[src/rtl/cpu_controller_if.sv]
// ============================================================================
// Module      : cpu_controller_if
// Description : Control bundle between the multicycle controller and datapath.
// Revision    : 1.0 - initial release
// ============================================================================
`default_nettype none

interface cpu_controller_if #(
    parameter int SIZE = 16
);
    logic [SIZE-1:0] instr;
    logic [1:0]      flags1out;
    logic [2:0]      flags2out;
    logic            MemW1en;
    logic            MemW2en;
    logic            RFen;
    logic            PSRen;
    logic            PCen;
    logic            INSTRen;
    logic            Movm;
    logic            A1m;
    logic [1:0]      PCm;
    logic [1:0]      A2m;
    logic [1:0]      RWm;
    logic [3:0]      aluOp;
    logic [3:0]      state;

    modport master (
        input  instr, flags1out, flags2out,
        output MemW1en, MemW2en, RFen, PSRen, PCen, INSTRen,
               Movm, A1m, PCm, A2m, RWm, aluOp, state
    );

    modport slave (
        output instr, flags1out, flags2out,
        input  MemW1en, MemW2en, RFen, PSRen, PCen, INSTRen,
               Movm, A1m, PCm, A2m, RWm, aluOp, state
    );
endinterface

`default_nettype wire

[src/rtl/cpu_controller.sv]
// ============================================================================
// Module      : cpu_controller
// Description : Multicycle FSM for the CR16-subset datapath (Moore outputs).
// Revision    : 1.0 - initial release
// ============================================================================
`default_nettype none

module cpu_controller #(
    parameter int SIZE = 16
) (
    input  logic               clk,
    input  logic               reset,
    cpu_controller_if.master   bus
);
    localparam logic [3:0] FETCH  = 4'd0;
    localparam logic [3:0] DECODE = 4'd1;
    localparam logic [3:0] EXEC   = 4'd2;
    localparam logic [3:0] LDRD   = 4'd3;
    localparam logic [3:0] LDWB   = 4'd4;
    localparam logic [3:0] STORE  = 4'd5;
    localparam logic [3:0] JUMP   = 4'd6;
    localparam logic [3:0] BRANCH = 4'd7;

    localparam logic [3:0] ALU_ADD = 4'd0;
    localparam logic [3:0] ALU_SUB = 4'd1;
    localparam logic [3:0] ALU_AND = 4'd2;
    localparam logic [3:0] ALU_OR  = 4'd3;
    localparam logic [3:0] ALU_XOR = 4'd4;

    localparam logic [3:0] OP_ADD = 4'b0101;
    localparam logic [3:0] OP_SUB = 4'b1001;
    localparam logic [3:0] OP_CMP = 4'b1011;
    localparam logic [3:0] OP_AND = 4'b0001;
    localparam logic [3:0] OP_OR  = 4'b0010;
    localparam logic [3:0] OP_XOR = 4'b0011;
    localparam logic [3:0] OP_MOV = 4'b1101;
    localparam logic [3:0] OP_LUI = 4'b1111;
    localparam logic [3:0] EXT_JAL = 4'b1000;

    logic [3:0]      cur_state;
    logic [3:0]      next_state;
    logic [SIZE-1:0] instr_w;
    logic [15:0]     ir;
    logic            is_rtype;
    logic [3:0]      op_code;
    logic [1:0]      a2_sel;
    logic            cond_true;
    logic            flag_c, flag_l, flag_f, flag_z, flag_n;
    logic            unused_bits;

    assign instr_w     = bus.instr;
    assign ir          = instr_w[15:0];
    assign unused_bits = ^ir[3:0];

    // R-type carries its operation in the ext field; immediates reuse the opcode
    assign is_rtype = (ir[15:12] == 4'b0000);
    assign op_code  = is_rtype ? ir[7:4] : ir[15:12];
    assign a2_sel   = is_rtype ? 2'd0 : 2'd2;

    assign flag_c = bus.flags1out[1];
    assign flag_l = bus.flags1out[0];
    assign flag_f = bus.flags2out[2];
    assign flag_z = bus.flags2out[1];
    assign flag_n = bus.flags2out[0];

    always_comb begin
        cond_true = 1'b0;
        case (ir[11:8])
            4'b0000: cond_true = flag_z;
            4'b0001: cond_true = ~flag_z;
            4'b0010: cond_true = flag_c;
            4'b0011: cond_true = ~flag_c;
            4'b0100: cond_true = flag_l;
            4'b0101: cond_true = ~flag_l;
            4'b0110: cond_true = flag_n;
            4'b0111: cond_true = ~flag_n;
            4'b1010: cond_true = flag_f;
            4'b1011: cond_true = ~flag_f;
            4'b1110: cond_true = 1'b1;
            default: cond_true = 1'b0;
        endcase
    end

    always_ff @(posedge clk) begin
        if (reset) begin
            cur_state <= FETCH;
        end else begin
            cur_state <= next_state;
        end
    end

    always_comb begin
        next_state = FETCH;
        case (cur_state)
            FETCH:  next_state = DECODE;
            DECODE: begin
                case (ir[15:12])
                    4'b0000, OP_ADD, OP_SUB, OP_CMP, OP_AND,
                    OP_OR, OP_XOR, OP_MOV, OP_LUI: next_state = EXEC;
                    4'b0100: begin
                        case (ir[7:4])
                            4'b0000:          next_state = LDRD;
                            4'b0100:          next_state = STORE;
                            4'b1000, 4'b1100: next_state = JUMP;
                            default:          next_state = FETCH;
                        endcase
                    end
                    4'b1100: next_state = BRANCH;
                    default: next_state = FETCH;
                endcase
            end
            LDRD:    next_state = LDWB;
            default: next_state = FETCH;
        endcase
    end

    assign bus.state   = cur_state;
    assign bus.MemW1en = 1'b0;

    // Outputs are held at zero during reset so an abandoned op cannot commit
    always_comb begin
        bus.MemW2en = 1'b0;
        bus.RFen    = 1'b0;
        bus.PSRen   = 1'b0;
        bus.PCen    = 1'b0;
        bus.INSTRen = 1'b0;
        bus.Movm    = 1'b0;
        bus.A1m     = 1'b0;
        bus.PCm     = 2'd0;
        bus.A2m     = 2'd0;
        bus.RWm     = 2'd0;
        bus.aluOp   = ALU_ADD;
        if (!reset) begin
            case (cur_state)
                DECODE: begin
                    bus.INSTRen = 1'b1;
                    bus.PCen    = 1'b1;
                end
                EXEC: begin
                    case (op_code)
                        OP_ADD, OP_SUB, OP_CMP, OP_AND, OP_OR, OP_XOR: begin
                            bus.A2m  = a2_sel;
                            bus.Movm = 1'b1;
                            bus.RWm  = 2'd2;
                            bus.RFen = (op_code != OP_CMP);
                            bus.PSRen = (op_code == OP_ADD) || (op_code == OP_SUB) ||
                                        (op_code == OP_CMP);
                            case (op_code)
                                OP_SUB, OP_CMP: bus.aluOp = ALU_SUB;
                                OP_AND:         bus.aluOp = ALU_AND;
                                OP_OR:          bus.aluOp = ALU_OR;
                                OP_XOR:         bus.aluOp = ALU_XOR;
                                default:        bus.aluOp = ALU_ADD;
                            endcase
                        end
                        OP_MOV: begin
                            bus.A2m  = a2_sel;
                            bus.RWm  = 2'd2;
                            bus.RFen = 1'b1;
                        end
                        OP_LUI: begin
                            if (!is_rtype) begin
                                bus.A2m  = 2'd2;
                                bus.RWm  = 2'd3;
                                bus.RFen = 1'b1;
                            end
                        end
                        default: ;
                    endcase
                end
                LDWB: begin
                    bus.RFen = 1'b1;
                end
                STORE: begin
                    bus.MemW2en = 1'b1;
                end
                JUMP: begin
                    // JAL links PC+1 while PC loads the register's old value
                    if (ir[7:4] == EXT_JAL) begin
                        bus.RFen = 1'b1;
                        bus.RWm  = 2'd1;
                        bus.PCen = 1'b1;
                        bus.PCm  = 2'd1;
                    end else if (cond_true) begin
                        bus.PCen = 1'b1;
                        bus.PCm  = 2'd1;
                    end
                end
                BRANCH: begin
                    bus.A1m  = 1'b1;
                    bus.A2m  = 2'd2;
                    bus.PCm  = 2'd2;
                    bus.PCen = cond_true;
                end
                default: ;
            endcase
        end
    end
endmodule

`default_nettype wire

[src/flat_wrapper.sv]
// flat-port wrapper written by rule: the top's interface ports become plain ports
module cpu_controller_flat 
#(
    parameter int SIZE = 16
)
  (clk, reset, bus_instr, bus_flags1out, bus_flags2out, bus_MemW1en, bus_MemW2en, bus_RFen, bus_PSRen, bus_PCen, bus_INSTRen, bus_Movm, bus_A1m, bus_PCm, bus_A2m, bus_RWm, bus_aluOp, bus_state);
  cpu_controller_if #(.SIZE(SIZE)) bus_i ();
  input  logic clk;
  input  logic reset;
  input wire logic [$bits(bus_i.instr)-1:0] bus_instr;
  input wire logic [$bits(bus_i.flags1out)-1:0] bus_flags1out;
  input wire logic [$bits(bus_i.flags2out)-1:0] bus_flags2out;
  output wire logic [$bits(bus_i.MemW1en)-1:0] bus_MemW1en;
  output wire logic [$bits(bus_i.MemW2en)-1:0] bus_MemW2en;
  output wire logic [$bits(bus_i.RFen)-1:0] bus_RFen;
  output wire logic [$bits(bus_i.PSRen)-1:0] bus_PSRen;
  output wire logic [$bits(bus_i.PCen)-1:0] bus_PCen;
  output wire logic [$bits(bus_i.INSTRen)-1:0] bus_INSTRen;
  output wire logic [$bits(bus_i.Movm)-1:0] bus_Movm;
  output wire logic [$bits(bus_i.A1m)-1:0] bus_A1m;
  output wire logic [$bits(bus_i.PCm)-1:0] bus_PCm;
  output wire logic [$bits(bus_i.A2m)-1:0] bus_A2m;
  output wire logic [$bits(bus_i.RWm)-1:0] bus_RWm;
  output wire logic [$bits(bus_i.aluOp)-1:0] bus_aluOp;
  output wire logic [$bits(bus_i.state)-1:0] bus_state;
  assign bus_i.instr = bus_instr;
  assign bus_i.flags1out = bus_flags1out;
  assign bus_i.flags2out = bus_flags2out;
  assign bus_MemW1en = bus_i.MemW1en;
  assign bus_MemW2en = bus_i.MemW2en;
  assign bus_RFen = bus_i.RFen;
  assign bus_PSRen = bus_i.PSRen;
  assign bus_PCen = bus_i.PCen;
  assign bus_INSTRen = bus_i.INSTRen;
  assign bus_Movm = bus_i.Movm;
  assign bus_A1m = bus_i.A1m;
  assign bus_PCm = bus_i.PCm;
  assign bus_A2m = bus_i.A2m;
  assign bus_RWm = bus_i.RWm;
  assign bus_aluOp = bus_i.aluOp;
  assign bus_state = bus_i.state;
  cpu_controller #(.SIZE(SIZE)) u_core (.clk(clk), .reset(reset), .bus(bus_i));
endmodule
[config.mk]
export PLATFORM = asap7
export DESIGN_NAME = cpu_controller_flat
export DESIGN_NICKNAME = d
export VERILOG_FILES = /design/src/rtl/cpu_controller_if.sv /design/src/rtl/cpu_controller.sv /design/src/flat_wrapper.sv
export SDC_FILE = /design/constraint.sdc
export NUM_CORES = 1
export LEC_CHECK = 0
export BUFFER_PORTS_ARGS = -buffer_cell BUFx2_ASAP7_75t_R
export CORE_MARGIN = 1.2
export CORE_UTILIZATION = 30
export CORNER = TC
export CTS_BUF_LIST = BUFx4_ASAP7_75t_R BUFx8_ASAP7_75t_R
export DETAILED_ROUTE_END_ITERATION = 12
export REMOVE_ABC_BUFFERS = 1
export SYNTH_ARGS = -nofsm -noshare
export SYNTH_HDL_FRONTEND = slang
export SYNTH_SLANG_ARGS = --single-unit
[constraint.sdc]
# times in ps, capacitances in fF
create_clock -name clk -period 335 [get_ports clk]
set_input_delay 67 -clock clk [delete_from_list [all_inputs] [get_ports clk]]
set_output_delay 67 -clock clk [all_outputs]
set_load 2 [all_outputs]
Yosys cells after proc, flatten, opt, wreduce, memory -nomap -nowiden. Cells that the tools add are included. W data, S select, Z words.

Register bits: 4. Input bits: 23. Output and inout port bits: 22. Logic and storage cells: 100.

Equality and inequality tests: 39. Multiplexer cells: 43. Bitwise gates (word level): 5. Reduce and logical (&&, ||, !) cells: 12.

Operators with widths (count): $eq A4 B4 Y1 const B (14); $eq A4 B3 Y1 const B (12); $eq A4 B2 Y1 const B (8); $pmux W4 S3 (2); $mux W1 (20); $eq A4 B1 Y1 const B (4); $logic_not A4 Y1 (4); $mux W4 (4); $pmux W2 S2 (4); $mux W2 (7); $pmux W3 S4 (1); $pmux W1 S11 (1); $pmux W1 S3 (3); $pmux W3 S3 (1); $reduce_or A9 Y1 (1); $reduce_or A8 Y1 (1); $reduce_or A7 Y1 (1); $reduce_or A6 Y1 (1); $not A1 Y1 (5); $ne A4 B4 Y1 const B (1); $reduce_or A2 Y1 (2); $logic_or A1 B1 Y1 (2).

Longest topological paths before layout. Gate-level depths: netlist (run 1).

Depth in word-level cells: 8. Gate-level depth with buffers: 6.

Worst setup path before layout (run 1). Ideal clock, no wire load.

Path type: input-to-output. Start: in bus_instr[15]. End: out bus_aluOp[0]. Arrival: 213.0 ps. Slack: 55.0 ps. Stages: 6. Cells stage by stage: BUFx6f -> NOR2x2 -> AO31x2 -> AND3x1 -> OR2x2 -> AND4x2.

Longest elaborated chain between the ends: 8.

Ends and longest elaborated chain: start, declared (RTL line flat_wrapper.sv:10) `input wire logic [$bits(bus_i.instr)-1:0] bus_instr;`; $logic_not A4 Y1 (RTL line cpu_controller.sv:56) `assign is_rtype = (ir[15:12] == 4'b0000);`; $mux W4 * (RTL line cpu_controller.sv:57) `assign op_code = is_rtype ? ir[7:4] : ir[15:12];`; $eq A4 B4 Y1 (RTL line cpu_controller.sv:140, cpu_controller.sv:148); $reduce_or A2 Y1 (RTL line cpu_controller.sv:148) `case (op_code)`; $pmux W3 S4 (RTL line cpu_controller.sv:148); $mux W4 * (RTL line cpu_controller.sv:140) `case (op_code)`; $mux W4 * (RTL line cpu_controller.sv:134) `case (cur_state)`; $mux W4 * (RTL line cpu_controller.sv:133) `if (!reset) begin`; end, declared (RTL line flat_wrapper.sv:24) `output wire logic [$bits(bus_i.aluOp)-1:0] bus_aluOp;`.

Mark *: on every way between the ends. The rest lies on a longest branch, timed or not.

Worst setup path in the final report (run 1).
Start: reg u_core.cur_state[1], in the netlist u_core.bus.state[1]. End: out bus_RFen.

Longest elaborated chain between the ends: 3.

Ends and longest elaborated chain: start, declared (RTL line cpu_controller.sv:40) `logic [3:0] cur_state;`; start signal, assigned (RTL line cpu_controller.sv:88) `cur_state <= next_state;`; $eq A4 B3 Y1 / $eq A4 B2 Y1 (equally long branches) (RTL line cpu_controller.sv:134); $pmux W1 S3 * (RTL line cpu_controller.sv:134); $mux W1 * (RTL line cpu_controller.sv:133); end, declared (RTL line flat_wrapper.sv:15) `output wire logic [$bits(bus_i.RFen)-1:0] bus_RFen;`.

Marked as above.

==> results of run 1 <==
==> through the flow <==
step	worst slack (ps)	util	hold slack, ps	instance area [sq um]	total power [uW]
final	8.43	0.450	83.6	15.0	70.6
after global routing	0.587	0.450	85.5	15.0	74.2
after CTS	6.28	0.448	83.7	14.9	70.9
after detailed placement	12.3	0.431	83.4	14.4	43.5
after global placement	13.8	0.431	82.6	14.4	43.3
after floorplan	61.5	-	78.2	10.1	32.1
==> cells by family after synthesis <==
| group | Yosys count |
|---|---|
| buf+inv | 22 |
| compound gates | 28 |
| flops | 3 |
| other cells | 1 |
| simple gates | 49 |
| xor+xnor | 2 |
==> worst max-delay path, cell delays in order (launching register included) <==
cell and delay (ps):
DFFHQNx1 60, INVx3 14, AND2x2 27, AND2x4 24
AND2x2 23, OR4x2 44, BUFx2 23
==> layout by cell type, fill, tap and decap left out, drive strengths merged, types with 3 or more instances in the layout <==
| cell type | count |
|---|---|
| AND2 | 8 |
| AND3 | 10 |
| AND4 | 7 |
| AO21 | 11 |
| BUF | 47 |
| DFFHQN | 3 |
| INV | 14 |
| NAND2 | 5 |
| NOR2 | 8 |
| OA21 | 8 |
| OA211 | 4 |
| OR2 | 4 |
| TIELO | 4 |
==> power by group through the flow <==
stage | logic [uW] | registers, uW | clock network [uW]
3_3_place_gp | 30.6 | 12.7 | 0
3_5_place_dp | 30.8 | 12.7 | 0
4_1_cts | 31.4 | 12.4 | 27.1
6_report | 31.5 | 12.4 | 26.7
2_1_floorplan | 19.4 | 12.7 | 0
5_1_grt | 33.4 | 12.4 | 28.4
==> what timing repair did <==
action                     4_1_cts  5_1_grt
setup endpoints to repair        2        1
gates resized for setup          1        0
setup buffers                    1        1
==> worst min-delay path by stage <==
stage	start	to	slack (ps)	depth (start not counted)
6_report	u_core.bus.state[0]$_SDFF_PP0_	u_core.bus.state[0]$_SDFF_PP0_	84	1
5_1_grt	u_core.bus.state[0]$_SDFF_PP0_	u_core.bus.state[0]$_SDFF_PP0_	85	1
4_1_cts	u_core.bus.state[0]$_SDFF_PP0_	u_core.bus.state[0]$_SDFF_PP0_	84	1
3_5_place_dp	u_core.bus.state[0]$_SDFF_PP0_	u_core.bus.state[0]$_SDFF_PP0_	83	1
3_3_place_gp	u_core.bus.state[0]$_SDFF_PP0_	u_core.bus.state[0]$_SDFF_PP0_	83	1
2_1_floorplan	u_core.bus.state[0]$_SDFF_PP0_	u_core.bus.state[0]$_SDFF_PP0_	78	1
==> final cells by class <==
class                           instances  area share
Inverter                               14      0.0446
Clock buffer                            4      0.0272
Multi-Input combinational cell         79       0.562
Tap cell                               42      0.0815
Sequential cell                         3      0.0582
Tie cell                                4      0.0116
Timing Repair Buffer                   43       0.215
==> per-layer routing <==
layer  vias up  routed length [um]  share of wire
M1         441                   -              -
M2         497                  93           0.35
M3          70                 113           0.43
M4          26                  32           0.12
M5           0                  25          0.094
M6           0                   0              0
M7           -                   0              0
==> summary.txt, run 1 <==
Routing
  – Vias per cell: 5.47
  – DRT iter0 DRCs: 21
  – Vias: 1,034
  – WL per Instance: 1.40 um
  – ANT nets after route: 0
  – Detailed Route WL: 265 um
  – Pre-antenna DRT Iters: 2
  – Drt drc: 0

Power
  – Seq pwr share: 0.175
  – Maximum vdd drop: 2.81 mV
  – Combinational share of power: 0.446
  – Int Pwr: 48.2 uW
  – Sw frac: 0.317
  – LEAKAGE: 0.0138 uW
  – PwrDens: 4700 nW/um^2
  – Switching power: 22.3 uW
  – Clock power frac: 0.379

Worst setup path
  – Worst reg2reg endpoint: u_core.bus.state[1]$_SDFF_PP0_
  – Crit Path Class: reg2out
  – CP endpoint: bus_RFen
  – Crit path DAT: 260 ps
  – Reg2Reg Depth: 3
  – Critical Path Fanout Max: 7
  – R2R Path Start: u_core.bus.state[0]$_SDFF_PP0_
  – Critical Path Source Type: flop
  – Crit path from: u_core.bus.state[1]$_SDFF_PP0_
  – Req. time, crit path: 268 ps
  – Setup crit end kind: primary output
  – Flop2flop setup slack: 165 ps

Die
  – Std cell rows: 21
  – Initial core utilization: 0.319
  – Die Span X: 8.36 um
  – Core area: 33.4 sq um
  – Ports: 45
  – Die height: 8.36 um
  – Die area: 69.9 sq um

Clock network
  – CTS tree: done
  – Worst-skew pair later-pin latency: 44 ps
  – Hold-fix buffers at CTS: 0
  – CTS root buf: BUFx4
  – Clock Pin Slew Worst Setup and Hold Paths: 10 ps
  – Cts bufs inserted: 3
  – H-tree depth: 1
  – Sink Count: 3
  – CTS max path bufs: 2

Yosys
  – Compound-Gate Fraction of Synth Area: 0.301
  – Asr flop ratio synth: 0
  – Synth Register Bits: 3
  – Syn Area/Cell: 0.102 sq um
  – Sequential-to-total area share from yosys stat: 0.0821
  – Yosys top cell area share: 0.0903
  – Mapped Area: 10.7 sq um
  – Top FF cell, synth: DFFHQNx1
  – Synth Warn #: 1
  – Xor-xnor portion of the synthesized cell area: 0.0315
  – Adder-cell share of the synthesized area: 0
  – Top cells by area, synth: AO21x1, AND3x1, DFFHQNx1
  – Post-Synthesis Cells: 105
  – Largest family of logic cells by synthesized area: simple AND/OR/NAND/NOR gates
  – Cell variety after synth: 29
  – Post-synth top area cell: AO21x1
  – Most frequent cell after synthesis: INVx1
  – Commonest cells post-synth: INVx1, AO21x1, AND3x1
  – Simple-Gate Fraction of Synth Area: 0.454

Global routing
  – Largest net degree at the start of global routing: 8
  – M4 GRT Util: 0.0312
  – Grt ovf: 0
  – First-pass GRT wire length: 432 um
  – Most Crowded Layer GR: M2
  – Vias in the first global route: 1,067
  – M3 Track Usage GR: 0.0891
  – GRT Overall Usage: 0.0485
  – GR Layer Usage M2: 0.0942

STA
  – Hold Vio Cnt, Final: 0
  – Final number of setup-violating endpoints: 0
  – RSZ-0062 raised after global routing: false
  – Slew headroom: 0.870
  – Sum Neg Setup Slack: 0 ps
  – Tcrit/Tclk final: 0.975
  – Skew final: 0.659 ps
  – FMAX: 3.06 GHz
  – Slew at the pin with the worst max-slew slack: 41.7 ps
  – Max Slew Vio Count: 0
  – Crit path time final: 327 ps

Place
  – Placed cell count: 183
  – I/O Buffers: 36
  – GP Congestion: 0.478
  – Post-DP HPWL: 240 um

Cells and area
  – Filler cells: 198
  – Register area: 0.875 sq um
  – Antenna cells: 0
  – Layout area overhead: 41.0%
  – Nets: 171
  – Multi-input gate area: 8.44 sq um
  – Largest register FFs: 3
  – Finished Layout Cells: 189
  – Share of cells above drive strength 1: 0.558

Worst hold path
  – Hold WC Path Type: reg2reg

Run
  – Max-cap violations: 0

Run status
  – Outcome: finished, final reports clean
No activity file was read; power rests on OpenSTA's default activity.
==> run 2, diff against run 1 <==
==> constraint.sdc (replaced) <==
# times in ps, capacitances in fF
create_clock -name clk -period 335 [get_ports clk]
set_input_delay 67 -clock clk [delete_from_list [all_inputs] [get_ports clk]]
set_output_delay 67 -clock clk [all_outputs]
set_load 10 [all_outputs]
==> run 2 against run 1 <==
  * Total power is 12% higher
  * Sequential share of layout area down 0.27 points
  * Critical endpoint unchanged
  * Global-route usage down 0.17 points
  * Worst setup slack lost 0.25 ps
  * Critical path type unchanged
  * Clock power decreased by 2%
  * Cell count up 3.2%
==> summary.txt, run 2 (synthesis gave the netlist of run 1 again) <==
Run status
  – Outcome: finished, final reports clean

Worst setup path
  – Sequence of cells on the critical path: INVx3, AND2x4, AND2x4, AND2x2, OR4x2, BUFx6f
  – Max incr delay on CP: 59 ps (about the same)
  – Critical Path Fanout Max: 7 (unchanged)
  – Critical Path Source Type: flop
  – Crit-path most repeated cell: AND2x4
  – Crit path DAT: 260 ps (about the same)
  – Setup crit end kind: primary output
  – Crit Path Class: reg2out
  – Buf+Inv Stages, Crit Path: 2 (unchanged)
  – Slowest CP cell: DFFHQNx1
  – Req. time, crit path: 268 ps (about the same)
  – Worst path top cell family by delay: simple AND/OR/NAND/NOR gates

Clock network
  – Worst-skew pair later-pin latency: 44 ps (about the same)
  – Clock Pin Slew Worst Setup and Hold Paths: 10 ps (about the same)
  – CTS root buf: BUFx4
  – Post-CTS setup repair buffer count: 0 (-1)
  – Sink Count: 3 (unchanged)
  – CTS max path bufs: 2 (unchanged)
  – CTS tree: done
  – Cts bufs inserted: 3 (unchanged)
  – H-tree depth: 1 (unchanged)
  – Hold-fix buffers at CTS: 0 (unchanged)

Power
  – PwrDens: 5010 nW/um^2 (+6.8%)
  – Maximum vdd drop: 3.65 mV (+30%)
  – Seq pwr share: 0.157 (-0.018)
  – Sw frac: 0.368 (+0.0515)
  – Switching power: 29.1 uW (+30%)
  – Combinational share of power: 0.511 (+0.065)
  – LEAKAGE: 0.0152 uW (+9.7%)
  – Int Pwr: 50.0 uW (+3.6%)
  – Clock power frac: 0.332 (-0.047)
  – Total power: 79.1 uW (+12%)

STA
  – Tcrit/Tclk final: 0.976 (about the same)
  – Slew headroom: 0.839 (-0.0305)
  – Skew final: 0.648 ps (-0.0106 ps)
  – Max Slew Vio Count: 0 (unchanged)
  – RSZ-0062 raised after global routing: false
  – Final number of setup-violating endpoints: 0 (unchanged)
  – Worst setup margin: 8.17 ps (-0.254 ps)
  – Crit path time final: 327 ps (+0.254 ps)
  – Hold Vio Cnt, Final: 0 (unchanged)
  – FMAX: 3.06 GHz (about the same)
  – Slew at the pin with the worst max-slew slack: 51.5 ps (+9.75 ps)
  – Sum Neg Setup Slack: 0 ps (unchanged)

Cells and area
  – Commonest cells after routing, fill and taps aside: BUFx2, BUFx3, INVx1, AO21x1, AND3x1
  – Filler cells: 208 (+5.1%)
  – Largest register FFs: 3 (unchanged)
  – Layout area overhead: 48.0%
  – Most common cell after layout, fill and taps aside: BUFx2
  – Antenna cells: 0 (unchanged)
  – Share of cells above drive strength 1: 0.575 (+0.0173)
  – Nets: 177 (+3.5%)
  – Finished Layout Cells: 195 (+3.2%)
  – Final Cell Area: 15.8 sq um (+4.9%)

Global routing
  – Largest net degree at the start of global routing: 8 (unchanged)
  – First-pass GRT wire length: 426 um (-1.4%)
  – Vias in the first global route: 1,086 (+1.8%)
  – Grt ovf: 0 (unchanged)
  – GRT Overall Usage: 0.0468 (-0.00168)

Place
  – Post-DP HPWL: 248 um (+3.4%)
  – Pre-CTS WS: 0.874 ps (-11.5 ps)
  – GP Congestion: 0.480 (+0.29%)
  – I/O Buffers: 36 (unchanged)
  – Placed cell count: 191 (+4.4%)
  – Post-DP Area: 15.1 sq um (+4.9%)

Routing
  – ANT nets after route: 0 (unchanged)
  – WL per Instance: 1.35 um (-3.4%)
  – Drt drc: 0 (unchanged)
  – Pre-antenna DRT Iters: 2 (unchanged)
  – DRT iter0 DRCs: 26 (+24%)
  – Detailed Route WL: 264 um (-0.38%)
  – Vias per cell: 5.35 (-2.1%)
  – Vias: 1,044 (+0.97%)

Die
  – Die height: 8.36 um (unchanged)
  – Initial core utilization: 0.319 (unchanged)
  – Std cell rows: 21 (unchanged)
  – Core area: 33.4 sq um (unchanged)
  – Die area: 69.9 sq um (unchanged)
  – Ports: 45 (unchanged)
  – Die Span X: 8.36 um (unchanged)

Run
  – Max-cap violations: 0 (unchanged)

Worst hold path
  – Hold WC Path Type: reg2reg
==> run 2: layout make-up <==
class | count | area, sq um | share of cell area
multi-input cells | 79 | 8.50 | 0.539
repair buffers | 49 | 3.92 | 0.249
well taps | 42 | 1.22 | 0.0776
flip-flops and latches | 3 | 0.875 | 0.0555
inverters | 14 | 0.671 | 0.0425
clock buffers | 4 | 0.408 | 0.0259
tie cells | 4 | 0.175 | 0.0111
==> run 2: through the flow <==
stage                     hold WS (ps)  utilization
final                             84.8        0.473
after CTS                         82.9        0.469
after floorplan                   78.2            -
after global routing              87.4        0.473
after detailed placement          82.2        0.452
after global placement            82.4        0.452
==> run 2: routing by layer <==
metal	vias up	routed length [um]	share of wire	global-route usage
M1	453	-	-	-
M2	517	101	0.38	0.0905
M3	51	119	0.45	0.0942
M4	23	20	0.076	0.0228
M5	0	23	0.087	0.0224
M6	0	0	0	0
M7	-	0	0	0
==> run 2: repair_timing <==
item	CTS	global route
resized for setup	6	5
endpoints found under the hold margin	0	0
setup endpoints to repair	3	5
==> run 2: worst register-to-register path: cells and delay by family (launching register included) <==
family	cells	stage delay [ps]
AOI/OAI and AO/OA	1	27
buffers and inverters	1	30
DFF	1	64
and+or+nand+nor	1	41
==> run 2: final timing paths <==
check / from / to / slack, ps / cells after the start
max: u_core.bus.state[1]$_SDFF_PP0_ / bus_RFen / 8 / 6
min: u_core.bus.state[0]$_SDFF_PP0_ / u_core.bus.state[0]$_SDFF_PP0_ / 85 / 1
max reg2reg: u_core.bus.state[0]$_SDFF_PP0_ / u_core.bus.state[1]$_SDFF_PP0_ / 162 / 3
min reg2reg: u_core.bus.state[0]$_SDFF_PP0_ / u_core.bus.state[0]$_SDFF_PP0_ / 85 / 1
==> run 2: power by group through the flow <==
stage | Combinational, uW | Sequential, uW | Clock (uW)
after floorplan | 26.3 | 12.7 | 0
after global placement | 39.8 | 12.6 | 0
after detailed placement | 40.1 | 12.6 | 0
after CTS | 40.4 | 12.3 | 26.4
after global routing | 42.3 | 12.5 | 27.0
final | 40.5 | 12.4 | 26.2
==> run 3, diff against run 2 <==
--- a/config.mk
+++ b/config.mk
@@ -11,6 +11,7 @@
 export CORNER = TC
 export CTS_BUF_LIST = BUFx4_ASAP7_75t_R BUFx8_ASAP7_75t_R
 export DETAILED_ROUTE_END_ITERATION = 12
+export RECOVER_POWER = 100
 export REMOVE_ABC_BUFFERS = 1
 export SYNTH_ARGS = -nofsm -noshare
 export SYNTH_HDL_FRONTEND = slang
==> run 3 against run 2 <==
  * Clock skew unchanged
  * Sequential cell count unchanged
  * Non-clock buffer count unchanged
  * Cell area down 0.19%
  * Cell count unchanged
  * Core utilization down 0.087 points
  * Critical endpoint unchanged
  * Largest power group unchanged
  * Total power about the same
  * Clock power about the same
  * Combinational power about the same
==> summary.txt, run 3 (synthesis gave the netlist of run 1 again) <==
STA
  – Tcrit/Tclk final: 0.976 (about the same)
  – RSZ-0062 raised after global routing: false
  – Sum Neg Setup Slack: 0 ps (unchanged)
  – Slew at the pin with the worst max-slew slack: 51.6 ps (+0.0911 ps)
  – Max Slew Vio Count: 0 (unchanged)
  – Skew final: 0.648 ps (unchanged)
  – FMAX: 3.06 GHz (unchanged)
  – Final number of setup-violating endpoints: 0 (unchanged)
  – Crit path time final: 327 ps (-0.000140 ps)
  – Hold Vio Cnt, Final: 0 (unchanged)
  – Slew headroom: 0.839 (about the same)

Worst hold path
  – Hold WC Path Type: reg2reg

Place
  – Placed cell count: 191 (unchanged)
  – I/O Buffers: 36 (unchanged)
  – GP Congestion: 0.480 (unchanged)
  – Post-DP HPWL: 248 um (unchanged)

Routing
  – Vias per cell: 5.35 (unchanged)
  – Vias: 1,044 (unchanged)
  – DRT iter0 DRCs: 30 (+15%)
  – ANT nets after route: 0 (unchanged)
  – Pre-antenna DRT Iters: 2 (unchanged)
  – WL M2: 101 um (unchanged)
  – M4 WL: 20 um (unchanged)
  – Drt drc: 0 (unchanged)
  – WL M3: 120 um (+0.84%)
  – WL per Instance: 1.35 um (unchanged)
  – Detailed Route WL: 264 um (unchanged)

Cells and area
  – Largest register FFs: 3 (unchanged)
  – Most common cell after layout, fill and taps aside: BUFx2
  – Antenna cells: 0 (unchanged)
  – Commonest cells after routing, fill and taps aside: BUFx2, BUFx3, INVx1, AO21x1, AND3x1
  – Finished Layout Cells: 195 (unchanged)
  – Layout area overhead: 47.7%
  – Share of cells above drive strength 1: 0.575 (unchanged)
  – Filler cells: 209 (+0.48%)
  – Final core occ: 0.472 (-0.000874)
  – Nets: 177 (unchanged)

Die
  – Ports: 45 (unchanged)
  – Std cell rows: 21 (unchanged)
  – Die Span X: 8.36 um (unchanged)
  – Core area: 33.4 sq um (unchanged)
  – Die height: 8.36 um (unchanged)
  – Initial core utilization: 0.319 (unchanged)
  – Die area: 69.9 sq um (unchanged)

Global routing
  – First-pass GRT wire length: 426 um (unchanged)
  – Grt ovf: 0 (unchanged)
  – GRT Overall Usage: 0.0468 (unchanged)
  – Largest net degree at the start of global routing: 8 (unchanged)
  – Vias in the first global route: 1,086 (unchanged)

Worst setup path
  – Critical Path Fanout Max: 7 (unchanged)
  – Setup crit end kind: primary output
  – Req. time, crit path: 268 ps (about the same)
  – Crit path DAT: 260 ps (about the same)
  – Critical Path Source Type: flop
  – Crit Path Class: reg2out

Clock network
  – Clock Pin Slew Worst Setup and Hold Paths: 10 ps (about the same)
  – Worst-skew pair later-pin latency: 44 ps (about the same)
  – CTS max path bufs: 2 (unchanged)
  – Cts bufs inserted: 3 (unchanged)
  – Hold-fix buffers at CTS: 0 (unchanged)
  – CTS tree: done
  – CTS root buf: BUFx4
  – H-tree depth: 1 (unchanged)
  – Sink Count: 3 (unchanged)

Run
  – Max-cap violations: 0 (unchanged)

Run status
  – Outcome: finished, final reports clean

Power
  – Maximum vdd drop: 3.65 mV (about the same)
  – LEAKAGE: 0.0151 uW (-0.87%)
  – PwrDens: 5020 nW/um^2 (+0.12%)
[run 3: cell types whose count changed in the layout (fill, tap and decap cells not counted)]
cell	previous run	this run
BUFx3	19	17
BUFx2	29	31
[run 3: metal layers]
| layer | global-route usage | part of all wire | vias to the layer above |
|---|---|---|---|
| M7 | 0 | 0 | - |
| M6 | 0 | 0 | 0 |
| M3 | 0.0942 | 0.45 | 51 |
| M4 | 0.0228 | 0.076 | 23 |
| M2 | 0.0905 | 0.38 | 517 |
| M5 | 0.0224 | 0.080 | 0 |
| M1 | - | - | 453 |
[run 3: per-stage QoR]
stage               hold slack (ps)  total power [uW]  cell area [sq um]  setup slack (ps)
finish                         84.8              79.0               15.7              8.17
global route                   87.4              81.7               15.7             0.322
CTS                            82.9              79.1               15.7             0.672
detailed placement             82.2              52.6               15.1             0.874
global placement               82.4              52.4               15.1              2.27
floorplan                      78.2              39.0               10.1             -45.8
[run 3: where the power goes]
group | internal, uW | leakage, uW | switching, uW
Clock | 21.1 | 0.000477 | 5.19
Combinational | 17.2 | 0.0139 | 23.1
Sequential | 11.6 | 0.000671 | 0.772
[run 3: critical path: stages (launching register included)]
cell and delay, ps:
DFFHQNx1 59, INVx3 16, AND2x4 24, AND2x4 22, AND2x2 23, OR4x2 45
BUFx6f 24
[run 3: layout make-up]
cell class / count / area, sq um / area share
clock buffers: 4 / 0.408 / 0.0259
well taps: 42 / 1.22 / 0.0778
multi-input cells: 79 / 8.50 / 0.540
inverters: 14 / 0.671 / 0.0426
flip-flops and latches: 3 / 0.875 / 0.0556
repair buffers: 49 / 3.89 / 0.247
tie cells: 4 / 0.175 / 0.0111
[run 3: repair_timing]
item	CTS	global route
cloned	0	0
setup buffers	0	0
hold endpoints to repair	0	0
resized for setup	6	5
setup endpoints to repair	3	5
[run 3: worst paths after layout]
check                                      start                        endpoint  slack (ps)  depth (start not counted)
hold reg to reg   u_core.bus.state[0]$_SDFF_PP0_  u_core.bus.state[0]$_SDFF_PP0_          85                          1
hold / removal    u_core.bus.state[0]$_SDFF_PP0_  u_core.bus.state[0]$_SDFF_PP0_          85                          1
setup / recovery  u_core.bus.state[1]$_SDFF_PP0_                        bus_RFen           8                          6
setup reg to reg  u_core.bus.state[0]$_SDFF_PP0_  u_core.bus.state[1]$_SDFF_PP0_         162                          3
